--- config.mk ---
export PLATFORM = asap7
export DESIGN_NAME = fixed_point_divider_param_flat
export DESIGN_NICKNAME = d
export VERILOG_FILES = /design/src/rtl/fixed_point_divider_param_if.sv /design/src/rtl/fixed_point_divider_param.sv /design/src/flat_wrapper.sv
export SDC_FILE = /design/constraint.sdc
export NUM_CORES = 1
export LEC_CHECK = 0
export ABC_CLOCK_PERIOD_IN_PS = 210
export BUFFER_PORTS_ARGS = -buffer_cell BUFx4_ASAP7_75t_R
export CAP_MARGIN = 30
export CORE_MARGIN = 0.5
export CORE_UTILIZATION = 54
export CORNER = BC
export DETAILED_ROUTE_END_ITERATION = 12
export HOLD_SLACK_MARGIN = 12.0
export PLACE_DENSITY = 0.78
export SLEW_MARGIN = 10
export SYNTH_ARGS = -nofsm -noshare
export SYNTH_HDL_FRONTEND = slang
export SYNTH_SLANG_ARGS = --single-unit
--- constraint.sdc ---
# times in ps, capacitances in fF
create_clock -name clk -period 210 [get_ports clk]
set_clock_uncertainty 5 [all_clocks]
set_input_delay 42 -clock clk [delete_from_list [all_inputs] [get_ports clk]]
set_output_delay 42 -clock clk [all_outputs]
set_load 3 [all_outputs]
--- src/rtl/fixed_point_divider_param_if.sv ---
// fixed_point_divider_param_if
// Groups the request/result signals of the fixed-point divider.
//   start        request, honoured only while the divider is idle
//   signed_mode  0 = unsigned operands, 1 = two's-complement operands
//   A, B         dividend and divisor (W bits, FRAC fraction bits)
//   Q, R         quotient and remainder (W bits)
//   busy         high while an operation is in flight
//   done         one-cycle pulse when Q/R/ov/dvz are updated
//   ov           quotient not representable in W bits
//   dvz          divide by zero
// master: the requester side. slave: the divider side.
interface fixed_point_divider_param_if #(
  parameter int W = 10
);
  logic         start;
  logic         signed_mode;
  logic [W-1:0] A;
  logic [W-1:0] B;
  logic [W-1:0] Q;
  logic [W-1:0] R;
  logic         busy;
  logic         done;
  logic         ov;
  logic         dvz;

  modport master (
    output start, signed_mode, A, B,
    input  Q, R, busy, done, ov, dvz
  );

  modport slave (
    input  start, signed_mode, A, B,
    output Q, R, busy, done, ov, dvz
  );
endinterface

--- src/rtl/fixed_point_divider_param.sv ---
// fixed_point_divider_param
// Multi-cycle restoring divider for fixed-point operands that share FRAC
// fraction bits. The magnitude of the dividend is pre-shifted by FRAC so
// the quotient keeps the operands' fixed-point format. One quotient bit
// is produced per cycle over N = W + FRAC cycles.
// Ports:
//   clk  sole clock, rising edge
//   rst  synchronous active-low reset
//   bus  slave modport of fixed_point_divider_param_if
//        (start, signed_mode, A, B in; Q, R, busy, done, ov, dvz out)
// Parameters:
//   W     operand/result width
//   FRAC  fraction bits, 0 <= FRAC < W
//   SAT   1 = saturate Q on overflow, 0 = keep low W bits of the result
module fixed_point_divider_param #(
  parameter int W    = 10,
  parameter int FRAC = 4,
  parameter int SAT  = 1
) (
  input logic                        clk,
  input logic                        rst,
  fixed_point_divider_param_if.slave bus
);

  localparam int N  = W + FRAC;
  localparam int CW = $clog2(N + 1);

  localparam logic [CW-1:0] LAST_ITER = CW'(N - 1);
  localparam logic [W-1:0]  ALL_ONES  = '1;
  localparam logic [W-1:0]  POS_MAX   = {1'b0, {(W-1){1'b1}}};
  localparam logic [W-1:0]  NEG_MIN   = {1'b1, {(W-1){1'b0}}};
  localparam logic [N-1:0]  POS_LIMIT = N'(POS_MAX);
  localparam logic [N-1:0]  NEG_LIMIT = N'(NEG_MIN);

  typedef enum logic [1:0] {
    IDLE,
    ITER,
    FIN
  } state_t;

  state_t        state;
  logic [CW-1:0] cnt;
  logic [W:0]    acc;
  // Holds the shifted dividend; quotient bits enter at the LSB, so after
  // N steps this register is the raw N-bit quotient.
  logic [N-1:0]  dvd;
  logic [W-1:0]  mag_b;
  logic          neg_q;
  logic          neg_r;
  logic          sgn;
  logic          dz;

  logic          sign_a;
  logic          sign_b;
  logic [W-1:0]  mag_a_in;
  logic [W-1:0]  mag_b_in;
  logic [W:0]    acc_shift;
  logic [W:0]    acc_diff;
  logic          fits;
  logic [W-1:0]  q_low;
  logic [W-1:0]  q_signed;
  logic [W-1:0]  q_sat;
  logic [W-1:0]  r_signed;
  logic          ovf;

  // Operand magnitudes, the restoring step and the final result shaping.
  // In unsigned mode the sign bits are forced to zero so the operands pass
  // through untouched and neither result is negated.
  always_comb begin
    sign_a    = bus.signed_mode & bus.A[W-1];
    sign_b    = bus.signed_mode & bus.B[W-1];
    mag_a_in  = sign_a ? -bus.A : bus.A;
    mag_b_in  = sign_b ? -bus.B : bus.B;

    // The remainder is always below |B|, so acc never carries into its top
    // bit between steps; shifting the whole register keeps that invariant.
    acc_shift = (acc << 1) | (W+1)'(dvd[N-1]);
    acc_diff  = acc_shift - {1'b0, mag_b};
    fits      = acc_shift >= {1'b0, mag_b};

    q_low     = dvd[W-1:0];
    q_signed  = neg_q ? -q_low : q_low;
    q_sat     = sgn ? (neg_q ? NEG_MIN : POS_MAX) : ALL_ONES;
    r_signed  = neg_r ? -acc[W-1:0] : acc[W-1:0];

    // Unsigned: anything above the low W bits overflows. Signed: the
    // negative range reaches one further than the positive range.
    if (sgn) begin
      ovf = dvd > (neg_q ? NEG_LIMIT : POS_LIMIT);
    end else begin
      ovf = (dvd >> W) != '0;
    end
  end

  // Control FSM and datapath registers. A zero divisor skips the iteration
  // phase entirely and goes straight to FIN, which publishes the saturated
  // quotient. All outputs are registered; done is a single-cycle pulse.
  always_ff @(posedge clk) begin
    if (!rst) begin
      state    <= IDLE;
      cnt      <= '0;
      acc      <= '0;
      dvd      <= '0;
      mag_b    <= '0;
      neg_q    <= 1'b0;
      neg_r    <= 1'b0;
      sgn      <= 1'b0;
      dz       <= 1'b0;
      bus.Q    <= '0;
      bus.R    <= '0;
      bus.busy <= 1'b0;
      bus.done <= 1'b0;
      bus.ov   <= 1'b0;
      bus.dvz  <= 1'b0;
    end else begin
      bus.done <= 1'b0;
      case (state)
        IDLE: begin
          if (bus.start) begin
            mag_b    <= mag_b_in;
            neg_q    <= sign_a ^ sign_b;
            neg_r    <= sign_a;
            sgn      <= bus.signed_mode;
            dvd      <= N'(mag_a_in) << FRAC;
            acc      <= '0;
            cnt      <= '0;
            dz       <= (bus.B == '0);
            bus.busy <= 1'b1;
            state    <= (bus.B == '0) ? FIN : ITER;
          end
        end
        ITER: begin
          acc <= fits ? acc_diff : acc_shift;
          dvd <= {dvd[N-2:0], fits};
          cnt <= cnt + 1'b1;
          if (cnt == LAST_ITER) begin
            state <= FIN;
          end
        end
        FIN: begin
          bus.done <= 1'b1;
          bus.busy <= 1'b0;
          state    <= IDLE;
          if (dz) begin
            bus.Q   <= q_sat;
            bus.R   <= '0;
            bus.ov  <= 1'b0;
            bus.dvz <= 1'b1;
          end else begin
            bus.Q   <= (ovf && SAT != 0) ? q_sat : q_signed;
            bus.R   <= r_signed;
            bus.ov  <= ovf;
            bus.dvz <= 1'b0;
          end
        end
        default: begin
          state <= IDLE;
        end
      endcase
    end
  end

endmodule

--- src/flat_wrapper.sv ---
// flat-port wrapper written by rule: the top's interface ports become plain ports
module fixed_point_divider_param_flat 
#(
  parameter int W    = 10,
  parameter int FRAC = 4,
  parameter int SAT  = 1
)
  (clk, rst, bus_start, bus_signed_mode, bus_A, bus_B, bus_Q, bus_R, bus_busy, bus_done, bus_ov, bus_dvz);
  fixed_point_divider_param_if #(.W(W)) bus_i ();
  input logic clk;
  input logic rst;
  input wire logic [$bits(bus_i.start)-1:0] bus_start;
  input wire logic [$bits(bus_i.signed_mode)-1:0] bus_signed_mode;
  input wire logic [$bits(bus_i.A)-1:0] bus_A;
  input wire logic [$bits(bus_i.B)-1:0] bus_B;
  output wire logic [$bits(bus_i.Q)-1:0] bus_Q;
  output wire logic [$bits(bus_i.R)-1:0] bus_R;
  output wire logic [$bits(bus_i.busy)-1:0] bus_busy;
  output wire logic [$bits(bus_i.done)-1:0] bus_done;
  output wire logic [$bits(bus_i.ov)-1:0] bus_ov;
  output wire logic [$bits(bus_i.dvz)-1:0] bus_dvz;
  assign bus_i.start = bus_start;
  assign bus_i.signed_mode = bus_signed_mode;
  assign bus_i.A = bus_A;
  assign bus_i.B = bus_B;
  assign bus_Q = bus_i.Q;
  assign bus_R = bus_i.R;
  assign bus_busy = bus_i.busy;
  assign bus_done = bus_i.done;
  assign bus_ov = bus_i.ov;
  assign bus_dvz = bus_i.dvz;
  fixed_point_divider_param #(.W(W), .FRAC(FRAC), .SAT(SAT)) u_core (.clk(clk), .rst(rst), .bus(bus_i));
endmodule
==> flow_summary.json <==
{
  "finalMaxSlewViolations": 0,
  "final_replace_weighted_congestion": 0.5606,
  "ios": 48,
  "drt-total-wl_um": 1182,
  "run_status": "finished with violations",
  "detail_route.first_pass.iterations": 4,
  "initial_core_util_pct": 55.72,
  "comb_power_share_pct": 39.4,
  "critical_path_class": "flip-flop to flip-flop",
  "rr_startpoint": "u_core.acc[5]",
  "rsz0062_at_grt": "true",
  "critPathArrivalTime_ps": 253,
  "worstPathCellList": "XNOR2x2 > AND2x2 > AO32x1 > OAI21x1 > AND2x4 > AND3x1 > OA31x2",
  "whs_path_depth": 3,
  "synthMostInstantiatedCell": "DFFHQNx1",
  "placed_cell_area_um2": 74.05,
  "gr-total-overflow": 0,
  "power.leakage_uw": 0.05626,
  "netlist.area_leader.share_pct": 31.61,
  "maxClockFrequency_mhz": 4587,
  "clock_path_buffers": 2,
  "clk_transition_reported_paths_ps": 16,
  "drt_drc_violations_left": 0,
  "synth-seq-cells": 68,
  "whs_endpoint": "u_core.mag_b[8]",
  "largest_net_degree_at_the_start_of_global_routing": 27,
  "ctsHtreeMaxLevel": 3,
  "most_common_flop_cell_mapped_by_yosys": "DFFHQNx1",
  "finalCritPeriodShare_pct": 103.8,
  "power_report.internal_total_uw": 1039,
  "cp_slowest_stage_delay_ps": 49,
  "drtAntennaViolNets": 0,
  "first_pass_grt_wire_length_um": 1956,
  "timing.reg2reg.setup_slack_ps": -8,
  "clkSinkCount": 68,
  "critical_path_fanout_max": 8,
  "start_kind": "flip-flop",
  "power_per_cell_area_nw_per_um2": 19480,
  "sequentialPowerShare_pct": 37.6,
  "slew-limit-headroom_pct": 76.63,
  "min-delay-start": "bus_B[8]",
  "power.share.switching_pct": 30.46,
  "clock_tree_from_tritoncts": "done",
  "power.clock.fraction_pct": 23.0,
  "yosys_warnings": 1,
  "io_buffers": 47,
  "largest_cells_by_area_after_synthesis": "DFFHQNx1 (32%), XNOR2x2 (9.7%), OA211x2 (5.4%)",
  "die-area_um2": 138.7,
  "grt_use_total_pct": 10.81,
  "fin_nets": 629,
  "initialDrtViolationCount": 106,
  "synth_cells": 490,
  "insertion_delay_ps": 47,
  "dp_hpwl_um": 929.4,
  "fp.dieW_um": 11.78,
  "core_area_um2": 112.6,
  "critical_path_buf_inv_count": 0,
  "detailroute.via_count": 4798,
  "synthDistinctLibCells": 38,
  "design_area_um2": 76.73,
  "critical_path.endpoint_type": "flip-flop",
  "seq_area_frac_synth_pct": 31.61,
  "worst_path_dominant_cell_family": "compound AO/OA/AOI/OAI gates",
  "worst-r2r-cell-count": 7,
  "max-cap-violations": 0,
  "placement_rows": 39,
  "antenna_cells_inserted": 0,
  "slowest_cell_on_the_critical_path": "DFFHQNx1",
  "synth_top_cells_by_count": "DFFHQNx1 (68), INVx1 (51), AND3x1 (38), XNOR2x2 (38), AO21x1 (36)",
  "mappedNetlistNets": 515,
  "layout-area-overhead-vs-synth_pct": 22.31,
  "vdd_ir_drop_max_mv": 8.635,
  "worst-slew-pin-transition_ps": 74.78,
  "master_cell_of_the_clock_root_buffer": "BUFx4",
  "final_critical_path_setup_slack_ps": -8.000,
  "die_h_um": 11.78,
  "via_per_inst": 6.984,
  "mappedNetlistArea_um2": 62.74,
  "asyncSetResetFlopFracSynth_pct": 0,
  "cts_hold_buf": 0,
  "grt_pass1_vias": 4395,
  "min-delay-path-class": "input port to flip-flop",
  "failing_checks": "setup timing",
  "numCtsBuffers": 9,
  "drt-wirelength-per-cell_um": 1.721,
  "setup_violations": 11,
  "avgSynthCellArea_um2": 0.1280,
  "hold_violations": 0,
  "total_power_uw": 1495,
  "timing.critical_path.required_ps": 245,
  "drive_above_1_share_pct": 48.60,
  "netSwitchingPower_uw": 455.3,
  "critical_path.reg2reg.endpoint": "u_core.acc[4]",
  "synth_largest_area_cell": "DFFHQNx1",
  "post-route-min-period_ps": 218.0
}
## cell type report
type                    instances  area [um2]
clock buffers                  15       1.560
clock inverters                 1     0.07290
fillers                       589       35.85
inverters                      53       2.406
multi-input cells             342       38.43
flip-flops and latches         68       19.87
well taps                      78       2.274
repair buffers                130       12.12
## logic make-up (layout without fill, tap and decap cells)
family	count (synthesis)	count (layout)	synth area share, %
AO/OA/AOI/OAI	141	141	25.98
AND/OR/NAND/NOR	148	148	21.47
XOR/XNOR	49	49	12.53
buffers and inverters	80	199	7.460
flip-flops	68	68	31.61
adder cells (fa/ha/maj)	4	4	0.9528
## metrics by stage
stage	setup TNS [ps]	setup WS, ps	hold WS [ps]	util, %	instances
5_1_grt	-107.0	-12.96	17.19	68.16	687
3_3_place_gp	-81.59	-11.93	30.76	65.77	660
2_1_floorplan	-39.25	-12.95	29.36	-	490
4_1_cts	-32.38	-6.434	18.37	67.69	681
3_5_place_dp	-116.9	-13.42	30.52	65.77	660
6_report	-43.60	-8.000	18.75	68.16	687
## flip-flops by register name (all words and copies together) (netlist names)
name / count
u_core.dvd: 14
u_core.acc: 10
u_core.bus.Q: 10
u_core.bus.R: 10
u_core.mag_b: 10
u_core.cnt: 4
u_core.state: 2
u_core.bus.busy: 1
u_core.bus.done: 1
u_core.bus.dvz: 1
u_core.bus.ov: 1
u_core.dz: 1
u_core.neg_q: 1
u_core.neg_r: 1
u_core.sgn: 1
## layer usage
| layer | routed length (um) | share of wire [%] | up-vias | global-route usage (%) |
|---|---|---|---|---|
| M3 | 577 | 49 | 245 | 22.00 |
| M5 | 19 | 1.6 | 0 | 2.448 |
| M1 | - | - | 1959 | - |
| M7 | 0 | 0 | - | 0 |
| M4 | 104 | 8.8 | 27 | 2.723 |
| M6 | 0 | 0 | 0 | 0 |
| M2 | 480 | 41 | 2567 | 25.44 |
## tightest hold or removal path, delay by kind of cell
| family | cells | cell delay (ps) |
|---|---|---|
| buf+inv | 1 | 16 |
| compound gates | 1 | 6 |
| xor+xnor | 1 | 17 |
## how the worst max path moves through the flow
stage / to / cells past startpoint / from
after floorplan: u_core.bus.Q[1] / 8 / u_core.dvd[3]
after global placement: u_core.state[0] / 8 / bus_B[2]
after detailed placement: u_core.state[0] / 8 / bus_B[2]
after CTS: u_core.acc[4] / 7 / u_core.acc[5]
after global routing: u_core.acc[4] / 7 / u_core.acc[2]
final: u_core.acc[4] / 7 / u_core.acc[5]
## cell usage in the layout (no fill, tap or decap), types with 2 or more instances in the layout
cell type / n
OA31x2: 4
INVx1: 48
AND2x2: 26
DFFHQNx2: 3
XOR2x2: 11
AO22x1: 4
NAND2x1: 27
MAJx2: 3
XNOR2x2: 38
OR2x2: 8
AND2x4: 2
OAI21x1: 7
AO221x1: 9
AO32x1: 21
AOI21x1: 4
BUFx3: 82
BUFx2: 4
OAI22x1: 6
OR3x1: 17
BUFx4: 56
AO21x1: 36
OR4x1: 4
NOR2x1: 14
OA211x2: 29
DFFHQNx1: 65
AND3x1: 38
INVx3: 2
AOI211x1: 2
AND4x1: 7
INVx2: 4
OA21x2: 16
## repair_timing
| item | 4_1_cts | 5_1_grt |
|---|---|---|
| setup endpoints to repair | 7 | 14 |
| pin swaps | 6 | 11 |
| hold endpoints to repair | 0 | 0 |
| setup buffers | 5 | 6 |
| gates resized for setup | 1 | 0 |
## power groups by stage
stage	clock network (uW)	registers, uW	logic (uW)
4_1_cts	346	562	570
2_1_floorplan	0	583	438
3_5_place_dp	0	579	561
3_3_place_gp	0	579	554
5_1_grt	361	563	612
6_report	344	562	589
Note: power is estimated with default switching activity, not from simulation.
